===== src/rtl/multicycle_control_fsm.sv =====
// rtl/multicycle_control_fsm.sv - multi-cycle control FSM with memory handshake and retire counter
// Moore controls are registered against the next state; FETCH/MEMWRITE/BRANCH strobes mix in mem_ready/zero.
module multicycle_control_fsm #(
  parameter int ILEN         = 32,
  parameter int CNT_W        = 32,
  parameter bit TRAP_ILLEGAL = 1'b1,
  parameter bit XORID_EN     = 1'b1
) (
  input  logic             clk,
  input  logic             rst_n,
  input  logic [ILEN-1:0]  instr,
  input  logic             zero,
  input  logic             mem_ready,
  output logic             mem_req,
  output logic             AdrSrc,
  output logic             IRWrite,
  output logic             PCWrite,
  output logic             MemWrite,
  output logic             RegWrite,
  output logic [1:0]       ALUSrcA,
  output logic [1:0]       ALUSrcB,
  output logic [1:0]       ALUOp,
  output logic [1:0]       ResultSrc,
  output logic             data_select,
  output logic             illegal,
  output logic [CNT_W-1:0] retired,
  output logic [3:0]       state_o
);

  typedef enum logic [3:0] {
    S_FETCH    = 4'd0,
    S_DECODE   = 4'd1,
    S_MEMADR   = 4'd2,
    S_MEMREAD  = 4'd3,
    S_MEMWB    = 4'd4,
    S_MEMWRITE = 4'd5,
    S_EXECR    = 4'd6,
    S_EXECI    = 4'd7,
    S_ALUWB    = 4'd8,
    S_BRANCH   = 4'd9,
    S_JAL      = 4'd10,
    S_JALR     = 4'd11,
    S_UPPER    = 4'd12,
    S_TRAP     = 4'd15
  } state_t;

  typedef struct packed {
    logic       mem_req;
    logic       adr_src;
    logic       reg_write;
    logic       pc_update;
    logic       branch;
    logic       data_select;
    logic [1:0] alu_src_a;
    logic [1:0] alu_src_b;
    logic [1:0] alu_op;
    logic [1:0] result_src;
  } ctrl_t;

  localparam logic [6:0] OP_R     = 7'b0110011;
  localparam logic [6:0] OP_I     = 7'b0010011;
  localparam logic [6:0] OP_L     = 7'b0000011;
  localparam logic [6:0] OP_S     = 7'b0100011;
  localparam logic [6:0] OP_B     = 7'b1100011;
  localparam logic [6:0] OP_JAL   = 7'b1101111;
  localparam logic [6:0] OP_JALR  = 7'b1100111;
  localparam logic [6:0] OP_LUI   = 7'b0110111;
  localparam logic [6:0] OP_AUIPC = 7'b0010111;
  localparam logic [6:0] OP_XORID = 7'b0001011;

  localparam state_t S_ILLEGAL = TRAP_ILLEGAL ? S_TRAP : S_FETCH;

  state_t           r_state;
  ctrl_t            r_ctrl;
  logic             r_illegal;
  logic [CNT_W-1:0] r_retired;

  logic [6:0] w_op;
  state_t     w_next;
  logic       w_retire;
  logic       w_fetch_go;
  logic       w_unused_instr;

  function automatic state_t f_next(input state_t s, input logic [6:0] op, input logic rdy);
    state_t n;
    n = S_FETCH;
    case (s)
      S_FETCH:    n = rdy ? S_DECODE : S_FETCH;
      S_DECODE: begin
        case (op)
          OP_L, OP_S:        n = S_MEMADR;
          OP_R:              n = S_EXECR;
          OP_I:              n = S_EXECI;
          OP_XORID:          n = XORID_EN ? S_EXECI : S_ILLEGAL;
          OP_B:              n = S_BRANCH;
          OP_JAL:            n = S_JAL;
          OP_JALR:           n = S_JALR;
          OP_LUI, OP_AUIPC:  n = S_UPPER;
          default:           n = S_ILLEGAL;
        endcase
      end
      S_MEMADR:   n = (op == OP_S) ? S_MEMWRITE : S_MEMREAD;
      S_MEMREAD:  n = rdy ? S_MEMWB : S_MEMREAD;
      S_MEMWRITE: n = rdy ? S_FETCH : S_MEMWRITE;
      S_EXECR, S_EXECI, S_JAL: n = S_ALUWB;
      S_TRAP:     n = S_TRAP;
      default:    n = S_FETCH;
    endcase
    return n;
  endfunction

  // Controls for state s, given the state it is entered from and the decoded opcode.
  function automatic ctrl_t f_ctrl(input state_t s, input state_t from, input logic [6:0] op);
    ctrl_t c;
    c = '0;
    case (s)
      S_FETCH:    c.mem_req = 1'b1;
      S_DECODE:   begin c.alu_src_a = 2'b01; c.alu_src_b = 2'b01; end
      S_MEMADR:   begin c.alu_src_a = 2'b10; c.alu_src_b = 2'b01; end
      S_MEMREAD, S_MEMWRITE: begin c.mem_req = 1'b1; c.adr_src = 1'b1; end
      S_MEMWB:    begin c.result_src = 2'b01; c.reg_write = 1'b1; end
      S_EXECR:    begin c.alu_src_a = 2'b10; c.alu_op = 2'b10; end
      S_EXECI:    begin c.alu_src_a = 2'b10; c.alu_src_b = 2'b01; c.alu_op = 2'b10; end
      S_ALUWB:    begin c.reg_write = 1'b1; c.data_select = (from == S_JAL); end
      S_BRANCH:   begin c.alu_src_a = 2'b10; c.alu_op = 2'b01; c.branch = 1'b1; end
      S_JAL: begin
        c.alu_src_a = 2'b01; c.alu_src_b = 2'b10;
        c.pc_update = 1'b1;  c.data_select = 1'b1;
      end
      S_JALR: begin
        c.alu_src_a = 2'b10; c.alu_src_b = 2'b01; c.result_src = 2'b10;
        c.pc_update = 1'b1;  c.reg_write = 1'b1;  c.data_select = 1'b1;
      end
      S_UPPER: begin
        c.alu_src_b   = 2'b01; c.alu_op = 2'b11; c.result_src = 2'b10; c.reg_write = 1'b1;
        c.alu_src_a   = (op == OP_AUIPC) ? 2'b01 : 2'b10;
        c.data_select = (op == OP_AUIPC);
      end
      default: c = '0;
    endcase
    return c;
  endfunction

  assign w_op           = instr[6:0];
  assign w_unused_instr = ^instr[ILEN-1:7];
  assign w_next         = f_next(r_state, w_op, mem_ready);
  assign w_retire       = (r_state != S_FETCH) && (r_state != S_TRAP) && (w_next == S_FETCH);
  assign w_fetch_go     = (r_state == S_FETCH) && mem_ready;

  always_ff @(posedge clk) begin
    if (!rst_n) begin
      r_state   <= S_FETCH;
      r_ctrl    <= f_ctrl(S_FETCH, S_FETCH, 7'd0);
      r_illegal <= 1'b0;
      r_retired <= '0;
    end else begin
      r_state <= w_next;
      r_ctrl  <= f_ctrl(w_next, r_state, w_op);
      if (w_next == S_TRAP) r_illegal <= 1'b1;
      if (w_retire)         r_retired <= r_retired + CNT_W'(1);
    end
  end

  // Every output reads as zero while reset is held low.
  assign mem_req     = rst_n & r_ctrl.mem_req;
  assign AdrSrc      = rst_n & r_ctrl.adr_src;
  assign IRWrite     = rst_n & w_fetch_go;
  assign PCWrite     = rst_n & (w_fetch_go | r_ctrl.pc_update | (r_ctrl.branch & zero));
  assign MemWrite    = rst_n & (r_state == S_MEMWRITE) & mem_ready;
  assign RegWrite    = rst_n & r_ctrl.reg_write;
  assign ALUSrcA     = {2{rst_n}} & r_ctrl.alu_src_a;
  assign ALUSrcB     = {2{rst_n}} & (w_fetch_go ? 2'b10 : r_ctrl.alu_src_b);
  assign ALUOp       = {2{rst_n}} & r_ctrl.alu_op;
  assign ResultSrc   = {2{rst_n}} & (w_fetch_go ? 2'b10 : r_ctrl.result_src);
  assign data_select = rst_n & r_ctrl.data_select;
  assign illegal     = rst_n & r_illegal;
  assign retired     = {CNT_W{rst_n}} & r_retired;
  assign state_o     = {4{rst_n}} & r_state;

endmodule


===== config.mk =====
export PLATFORM = ihp-sg13g2
export DESIGN_NAME = multicycle_control_fsm
export DESIGN_NICKNAME = d
export VERILOG_FILES = /design/src/rtl/multicycle_control_fsm.sv
export SDC_FILE = /design/constraint.sdc
export NUM_CORES = 1
export LEC_CHECK = 0
export BUFFER_PORTS_ARGS = -buffer_cell sg13g2_buf_4
export CORE_MARGIN = 20
export CORE_UTILIZATION = 35
export CTS_CLUSTER_SIZE = 7
export DETAILED_ROUTE_END_ITERATION = 12
export GPL_TIMING_DRIVEN = 0
export PLACE_DENSITY = 0.64
export SLEW_MARGIN = 30
export SYNTH_ARGS = -nofsm -noshare
export SYNTH_HDL_FRONTEND = slang
export SYNTH_SLANG_ARGS = --single-unit

===== constraint.sdc =====
create_clock -name clk -period 2.5 [get_ports clk]
set_input_delay 0.25 -clock clk [delete_from_list [all_inputs] [get_ports clk]]
set_output_delay 0.25 -clock clk [all_outputs]
set_load 0.01 [all_outputs]

==> qor.yml, run 1 <==
cp_cell_sequence: "buf_4 -> buf_1 -> buf_1 -> inv_1 -> buf_1 -> buf_1 -> buf_1 -> buf_1 -> buf_1 -> nor2_1 -> buf_4"
slowest_delay_ns: 0.23
yosysTopAreaCell: "dfrbpq_1"
vias_per_cell: 5.55
slew_headroom: 0.845
post_cts_resized: 0
gp_congestion: 0.504
antenna_found_initial: 0
outcome: "finished clean"
hold_viol: 0
worstHoldStart: "rst_n"
synthTopCellsByArea: "dfrbpq_1 (44%), mux2_1 (8.0%), and2_1 (7.4%), nor2_1 (7.3%), nand2_1 (3.7%)"
tritoncts: "done"
rsz0062_at_grt: "no"
ys.flop_type: "dfrbpq_1"
grt_pass1_vias: 2903
vdd_drop_max_v: 0.00583
post-dp-hpwl_mm: 9.70
worst_pin_slew_ns: 0.388
end_kind: "primary output"
syn_area_per_cell_sq_um: 15.3
fin_tns_setup_ns: 0
ys_types: 32
first_pass_iters: 4
ant_nets: 0
hp-class: "input port to flop"
dp.cells: 498
skew_ns: 0.00807
drv_fanout: 0
tap_cells: 0
grt_pass1_wl_mm: 18.9
max_cap_violations: 0
grt_max_degree: 9
final_common_cell: "buf_4"
die_h_um: 167
area_delta_synth_final_pct: 27.1
insertion_delay_ns: 0.24
period_minus_slack_ns: 2.11
synth_compound_area_frac: 0.0609
cts_setup_buffers: 0
layout_common_cells: "buf_4 (74), nor2_1 (57), dfrbpq_1 (51), tiehi (51), and2_1 (46)"
synthMuxAreaShare: 0.0801
cts.sinks: 51
initial_core_util: 0.369
first_iter_violations: 104
path_class: "input port to primary output"
rr_startpoint: "r_state[3]"
ios: 88
routed-via-count: 2843
htreeDepth: 3
worst-path-max-fanout: 8
syn-instance-count: 369
drive_above_1_share: 0.156
ctsRootBufferMaster: "buf_4"
synth_top_cell_area_share: 0.441
ctsLongestPathBuffers: 2
crit_start: "rst_n"
fp.dieArea_sq_um: 28000
coreArea_sq_um: 15300
slew_viol_final: 0
insertedDiodeCount: 0
drt-wirelength-per-cell_um: 23.1
fin_cells: 512
synthSimpleGateAreaFrac: 0.354
slowest_stage: "buf_1"
cp.required_ns: 2.25
routed_wl_mm: 11.8
dieWidth_um: 167
setup-violations-final: 0
period_share: 0.843
syn_area_sq_um: 5660
leakagePower_nw: 541
nets: 545
ys_seq_elements: 51
cts_hold_repair.buffers: 0
total_power_mw: 2.02
synth_xor_area_frac: 0.0179
fmax_mhz: 475
cpMostUsedCell: "buf_1"
utilization: 0.470
cts.clk_slew.worst_paths_ns: 0.05
numCtsBuffers: 9
num_rows: 32
synth_comb_area_leader: "simple AND/OR/NAND/NOR gates"
crit_arrival_ns: 1.86
start_kind: "input port"
yosys_warnings: 1
yosysSeqAreaShare: 0.441
numPortBuffers: 61
drc: 0
grt_usage: 0.0582
cellPowerDensity_nw_per_um2: 281
gr-total-overflow: 0
-- layer usage --
| metal | GRT usage | wire [um] | share of wire | vias to the layer above |
|---|---|---|---|---|
| Metal5 | 0 | 1 | 0.000085 | - |
| Metal1 | - | - | - | 1532 |
| Metal4 | 0 | 204 | 0.017 | 2 |
| Metal3 | 0.0942 | 5290 | 0.45 | 46 |
| Metal2 | 0.144 | 6320 | 0.53 | 1263 |
-- registers in the layout (all words and copies together), names as in the netlist --
name	flops
r_retired	32
r_illegal	1
r_state	4
r_ctrl	14
-- cell type report --
type / instances / area [sq um]
Buffer: 20 / 192
Clock buffer: 9 / 131
Clock inverter: 5 / 27.2
Fill cell: 940 / 8130
Inverter: 11 / 59.9
Multi-Input combinational cell: 286 / 2900
Sequential cell: 51 / 2500
Tie cell: 51 / 370
Timing Repair Buffer: 79 / 1020
-- path summary, 6_finish.rpt --
path | slack [ns] | cells after the start | end
max | 0.39 | 11 | IRWrite
min | 0.23 | 3 | r_ctrl[2]
max reg2reg | 0.51 | 12 | r_retired[28]
min reg2reg | 0.30 | 2 | r_illegal
-- power breakdown --
part / internal, mW / switching, mW
clock: 0.139 / 0.181
combinational: 0.207 / 0.292
sequential: 1.19 / 0.0186
-- logic make-up (layout without fill, tap and decap cells) --
group                  after synthesis  after routing
AO/OA/AOI/OAI                       35             35
XOR/XNOR                             7              7
buffers and inverters               31            124
flip-flops                          51             51
multiplexers                        25             25
other                                1             51
AND/OR/NAND/NOR                    219            219
-- through the flow --
| stage | hold WS [ns] | instance area [sq um] | setup WS [ns] |
|---|---|---|---|
| 2_1_floorplan | 0.265 | 6030 | 0.849 |
| 3_3_place_gp | 0.290 | 6910 | 0.660 |
| 3_5_place_dp | 0.297 | 7040 | 0.363 |
| 4_1_cts | 0.219 | 7200 | 0.360 |
| 5_1_grt | 0.218 | 7200 | 0.224 |
| 6_report | 0.229 | 7200 | 0.393 |
-- Yosys cell counts, types with 10 or more instances --
| cell | number |
|---|---|
| buf_1 | 14 |
| o21ai_1 | 16 |
| dfrbpq_1 | 51 |
| nand2_1 | 29 |
| and3_1 | 10 |
| a21oi_1 | 12 |
| and2_1 | 46 |
| mux2_1 | 25 |
| inv_1 | 11 |
| nor2_1 | 57 |
| nor3_1 | 12 |
| nand3_1 | 15 |
-- critical path, delay by kind of cell --
| family | cells | cell delay, ns |
|---|---|---|
| simple gates | 1 | 0.08 |
| buf+inv | 10 | 1.52 |
No activity file was read; power rests on OpenSTA's default activity.
==> run 2, diff against run 1 <==
--- a/config.mk
+++ b/config.mk
@@ -11,7 +11,7 @@
 export CTS_CLUSTER_SIZE = 7
 export DETAILED_ROUTE_END_ITERATION = 12
 export GPL_TIMING_DRIVEN = 0
-export PLACE_DENSITY = 0.64
+export PLACE_DENSITY = 0.66
 export SLEW_MARGIN = 30
 export SYNTH_ARGS = -nofsm -noshare
 export SYNTH_HDL_FRONTEND = slang
==> constraint.sdc (replaced) <==
create_clock -name clk -period 1.73 [get_ports clk]
set_input_delay 0.173 -clock clk [delete_from_list [all_inputs] [get_ports clk]]
set_output_delay 0.173 -clock clk [all_outputs]
set_load 0.01 [all_outputs]
==> qor.yml, run 2 (synthesis gave the netlist of run 1 again) <==
outcome: "finished clean"
worst_pin_slew_ns: 0.401  # +0.0128 ns
cts.clk_slew.worst_paths_ns: 0.05  # about the same
rr_startpoint: "r_state[1]"
cts.sinks: 51  # unchanged
power_switching_mw: 0.745  # +52%
cellPowerDensity_nw_per_um2: 406  # +44%
r2r_setup_slack_ns: 0.07  # -0.44 ns
die_h_um: 167  # unchanged
dp.cells: 498  # unchanged
antenna_found_initial: 0  # unchanged
hold_viol: 0  # unchanged
period_share: 0.958
grt_pass1_wl_mm: 18.8  # -0.61%
pwr-share-comb: 0.268  # +0.022
slowest_stage: "or4_1"
num_rows: 32  # unchanged
tap_cells: 0  # unchanged
coreArea_sq_um: 15300  # unchanged
slew_headroom: 0.840  # -0.00511
dpl_worst_slack_ns: -0.259  # -0.622 ns
gr-total-overflow: 0  # unchanged
first_pass_iters: 4  # unchanged
path_class: "flop to flop"
grt.busiest_layer: "Metal2"
grt_pass1_vias: 2976  # +2.5%
max_cap_violations: 0  # unchanged
grtUsagemetal2: 0.145  # +0.000799
fin_cells: 523  # +2.1%
nets: 556  # +2.0%
initial_core_util: 0.369  # unchanged
first_iter_violations: 154  # +48%
numPortBuffers: 61  # unchanged
slew_viol_final: 0  # unchanged
clkPwrFrac: 0.154  # -0.004
setup-violations-final: 0  # unchanged
drt-wirelength-per-cell_um: 23.3  # +0.89%
tritoncts: "done"
largest_reg_flops: 32  # unchanged
fmax_mhz: 604
cp_cell_sequence: "buf_4 -> buf_8 -> nor2b_1 -> o21ai_1 -> nand2b_1 -> or4_1 -> buf_8 -> or3_1 -> nor4_1 -> mux2_1"
fp.dieArea_sq_um: 28000  # unchanged
cp.required_ns: 1.85  # -0.40 ns
final_area_sq_um: 7440  # +3.4%
final_common_cell: "buf_4"
hold_depth: 3  # unchanged
numCtsBuffers: 9  # unchanged
layout_common_cells: "buf_4 (74), nor2_1 (57), tiehi (51)"
slowest_delay_ns: 0.23  # about the same
largestRegisters: "r_retired x32, r_ctrl x14, r_state x4"
use_metal3: 0.0930  # -0.00123
r2r_cells: 10  # -2
place_area_sq_um: 7040  # unchanged
end_kind: "flop"
worst-path-max-fanout: 8  # unchanged
ctsRootBufferMaster: "buf_4"
htreeDepth: 3  # unchanged
drv_fanout: 0  # unchanged
largest-register: "r_retired"
hp-class: "input port to flop"
grt_usage: 0.0581  # -0.0000698
drc: 0  # unchanged
worstHoldStart: "rst_n"
power_frac_seq: 0.578  # -0.017
post-dp-hpwl_mm: 9.75  # +0.49%
start_kind: "flop"
grtUsagemetal4: 0.000479  # +0.000479
area_delta_synth_final_pct: 31.5
ant_nets: 0  # unchanged
total_power_mw: 3.02  # +49%
grt_max_degree: 9  # unchanged
vdd_drop_max_v: 0.0115  # +97%
insertion_delay_ns: 0.24  # about the same
vias_per_cell: 5.54  # -0.31%
cts_hold_repair.buffers: 0  # unchanged
crit_arrival_ns: 1.78  # -0.08 ns
swShare: 0.246  # +0.00362
insertedDiodeCount: 0  # unchanged
gp_congestion: 0.501  # -0.54%
reg2reg_to: "r_retired[20]"
drive_above_1_share: 0.203  # +0.0464
dieWidth_um: 167  # unchanged
ctsLongestPathBuffers: 2  # unchanged
leakagePower_nw: 530  # -1.9%
internal_power_mw: 2.28  # +49%
ios: 88  # unchanged
routed-via-count: 2895  # +1.8%
skew_ns: 0.00372  # -0.00435 ns
routed_wl_mm: 12.2  # +3.1%
cpMostUsedCell: "buf_8"
hold_end: "r_ctrl[9]"
period_minus_slack_ns: 1.66
fin_ws_ns: 0.0735  # -0.319 ns
## run 2: changes by cell type in the layout (fill, tap and decap cells not counted), sizes merged
cell,previous run,this run
buf,108,119
## run 2: stage by stage
step | hold slack (ns) | utilization | TNS (ns)
4_1_cts | 0.137 | 0.478 | 0
2_1_floorplan | 0.265 | - | 0
5_1_grt | 0.144 | 0.486 | -0.0958
6_report | 0.148 | 0.486 | 0
3_5_place_dp | 0.300 | 0.459 | -3.92
3_3_place_gp | 0.290 | 0.451 | -0.0487
## run 2: area by class of cell
| class | instances | area, sq um |
|---|---|---|
| plain buffers | 18 | 191 |
| clock buffers | 9 | 131 |
| clock inverters | 5 | 27.2 |
| fillers | 919 | 7880 |
| inverters | 11 | 61.7 |
| multi-input cells | 286 | 2970 |
| flip-flops and latches | 51 | 2500 |
| tie cells | 51 | 370 |
| repair buffers | 92 | 1190 |
## run 2: how the worst max path moves through the flow
stage | from | end | slack (ns)
2_1_floorplan | instr[2] | r_retired[31] | 0.16
3_3_place_gp | instr[1] | r_retired[31] | -0.03
3_5_place_dp | instr[2] | r_retired[30] | -0.26
4_1_cts | r_state[3] | r_retired[30] | 0.007
5_1_grt | r_state[0] | r_retired[30] | -0.02
6_report | r_state[1] | r_retired[20] | 0.07
## run 2: timing repair
item / 4_1_cts / 5_1_grt
setup endpoints to repair: 36 / 48
pin swaps: 4 / 12
gates resized for setup: 17 / 20
cloned: 0 / 0
setup buffers: 7 / 7
## run 2: metal layers
metal	share of wire	vias to the layer above	routed length, um
Metal5	0	-	0
Metal4	0.028	0	345
Metal3	0.44	68	5310
Metal2	0.54	1280	6520
Metal1	-	1547	-
## run 2: power groups by stage
stage / sequential, mW / combinational, mW / clock [mW]
after floorplan: 1.76 / 0.479 / 0
after global placement: 1.76 / 0.687 / 0
after detailed placement: 1.77 / 0.719 / 0
after CTS: 1.74 / 0.736 / 0.481
after global routing: 1.75 / 0.889 / 0.524
final: 1.75 / 0.811 / 0.465
## run 2: critical path: cells and delay by family (launching register included)
kind,cells,cell delay [ns]
compound gates,1,0.10
buf+inv,3,0.25
flops,1,0.19
mux,1,0.21
simple gates,5,0.79
==> run 3, diff against run 2 <==
--- a/config.mk
+++ b/config.mk
@@ -10,8 +10,8 @@
 export CORE_UTILIZATION = 35
 export CTS_CLUSTER_SIZE = 7
 export DETAILED_ROUTE_END_ITERATION = 12
-export GPL_TIMING_DRIVEN = 0
 export PLACE_DENSITY = 0.66
+export REMOVE_ABC_BUFFERS = 1
 export SLEW_MARGIN = 30
 export SYNTH_ARGS = -nofsm -noshare
 export SYNTH_HDL_FRONTEND = slang
==> qor.yml, run 3 (synthesis gave the netlist of run 1 again) <==
outcome: "finished clean"
die_h_um: 167  # unchanged
ant_nets: 0  # unchanged
period_minus_slack_ns: 1.64  # -0.0170 ns
largestRegisters: "r_retired x32, r_ctrl x14, r_state x4"
num_rows: 32  # unchanged
vdd_drop_max_v: 0.00933  # -19%
slew_headroom: 0.849  # +0.00936
path_class: "flop to flop"
post-dp-hpwl_mm: 9.43  # -3.2%
insertion_delay_ns: 0.24  # about the same
drv_fanout: 0  # unchanged
grt_usage: 0.0567  # -0.00143
tritoncts: "done"
slowest_stage: "or4_1"
rsz0062_at_grt: "yes"
nets: 554  # -0.36%
grt_pass1_vias: 2990  # +0.47%
gr-total-overflow: 0  # unchanged
filler_cell_count: 938  # +2.1%
drt-wirelength-per-cell_um: 22.1  # -5.2%
cts.sinks: 51  # unchanged
drive_above_1_share: 0.161  # -0.0414
ctsLongestPathBuffers: 2  # unchanged
antenna_found_initial: 0  # unchanged
fin_ws_ns: 0.0905  # +0.0170 ns
start_kind: "flop"
leakagePower_nw: 536  # +1.1%
fmax_mhz: 610  # +1.0%
skew_ns: 0.00633  # +0.00262 ns
routed-via-count: 2818  # -2.7%
dp.cells: 501  # +0.60%
numPortBuffers: 62  # +1.6%
grt_max_degree: 9  # unchanged
largest-register: "r_retired"
htreeDepth: 3  # unchanged
hp-class: "input port to flop"
fp.dieArea_sq_um: 28000  # unchanged
fin_tns_setup_ns: 0  # unchanged
insertedDiodeCount: 0  # unchanged
ios: 88  # unchanged
worst_pin_slew_ns: 0.378  # -0.0235 ns
regArea_sq_um: 2510  # about the same
grt_pass1_wl_mm: 18.5  # -1.5%
slew_viol_final: 0  # unchanged
dieWidth_um: 167  # unchanged
layout_common_cells: "buf_4 (72), nor2_1 (57), tiehi (51)"
hold-worst-slack_ns: 0.136  # -0.0127 ns
largest_reg_flops: 32  # unchanged
period_share: 0.948  # -0.00982
drc: 0  # unchanged
fin_cells: 521  # -0.38%
hold_viol: 0  # unchanged
dpl_worst_slack_ns: -0.00614  # +0.253 ns
cp.required_ns: 1.85  # about the same
setup-violations-final: 0  # unchanged
initial_core_util: 0.369  # unchanged
coreArea_sq_um: 15300  # unchanged
routed_wl_mm: 11.5  # -5.6%
area_delta_synth_final_pct: 28.3
worst-path-max-fanout: 8  # unchanged
ctsRootBufferMaster: "buf_4"
total_power_mw: 2.92  # -3.4%
end_kind: "flop"
crit_arrival_ns: 1.76  # -0.02 ns
first_pass_iters: 4  # unchanged
cellPowerDensity_nw_per_um2: 402  # -0.97%
cts.clk_slew.worst_paths_ns: 0.05  # about the same
numCtsBuffers: 9  # unchanged
cp_cell_sequence: "and3_1 -> nor3_1 -> a21oi_1 -> or4_1 -> buf_1 -> or3_1 -> nor4_1 -> mux2_1"
max_cap_violations: 0  # unchanged
cts_hold_repair.buffers: 0  # unchanged
tap_cells: 0  # unchanged
slowest_delay_ns: 0.24  # about the same
gp_congestion: 0.517  # +3.2%
multi_input_area_sq_um: 2910  # -2.1%
first_iter_violations: 115  # -25%
vias_per_cell: 5.41  # -2.3%
final_common_cell: "buf_4"
[run 3: changes by cell type in the layout (fill, tap and decap cells not counted), moves of 5 or more]
cell	delta
nor3_2	-6
nor3_1	+6
buf_1	+10
buf_8	-5
buf_2	-5
[run 3: what timing repair did]
item                       in CTS  in global routing
setup buffers                   0                  6
setup endpoints to repair       0                 29
resized for setup               0                  5
[run 3: through the flow]
stage | util | area, sq um
floorplan | - | 5830
global placement | 0.459 | 7030
detailed placement | 0.459 | 7030
CTS | 0.469 | 7190
global route | 0.474 | 7260
finish | 0.474 | 7260
[run 3: worst max-delay path, delay by kind of cell (launching register included)]
kind | cells | cell delay (ns)
AOI/OAI and AO/OA | 1 | 0.12
muxes | 1 | 0.20
buffers and inverters | 1 | 0.12
and+or+nand+nor | 5 | 0.86
DFF | 1 | 0.23
[run 3: final timing paths]
kind         slack, ns        from  cells after the start       endpoint
max reg2reg       0.09  r_state[1]                      8  r_retired[19]
min               0.14   mem_ready                      3      r_ctrl[0]
min reg2reg       0.29   r_illegal                      2      r_illegal
max               0.09  r_state[1]                      8  r_retired[19]
[run 3: routing by layer]
metal,vias to the layer above,GRT usage,wire [um]
Metal1,1550,-,-
Metal2,1224,0.139,6070
Metal3,44,0.0931,5280
Metal4,0,0,152
Metal5,-,0,0
[run 3: layout make-up]
type / instances / share of cell area
clock buffer: 9 / 0.0180
clock inverter: 5 / 0.00375
inverter: 11 / 0.00824
multi-input combinational: 286 / 0.400
sequential: 51 / 0.345
tie: 51 / 0.0510
timing repair buffer: 108 / 0.174
[run 3: power by group]
part / switching [mW] / internal (mW)
combinational: 0.399 / 0.290
sequential: 0.0442 / 1.72
clock: 0.268 / 0.201
total: 0.711 / 2.21
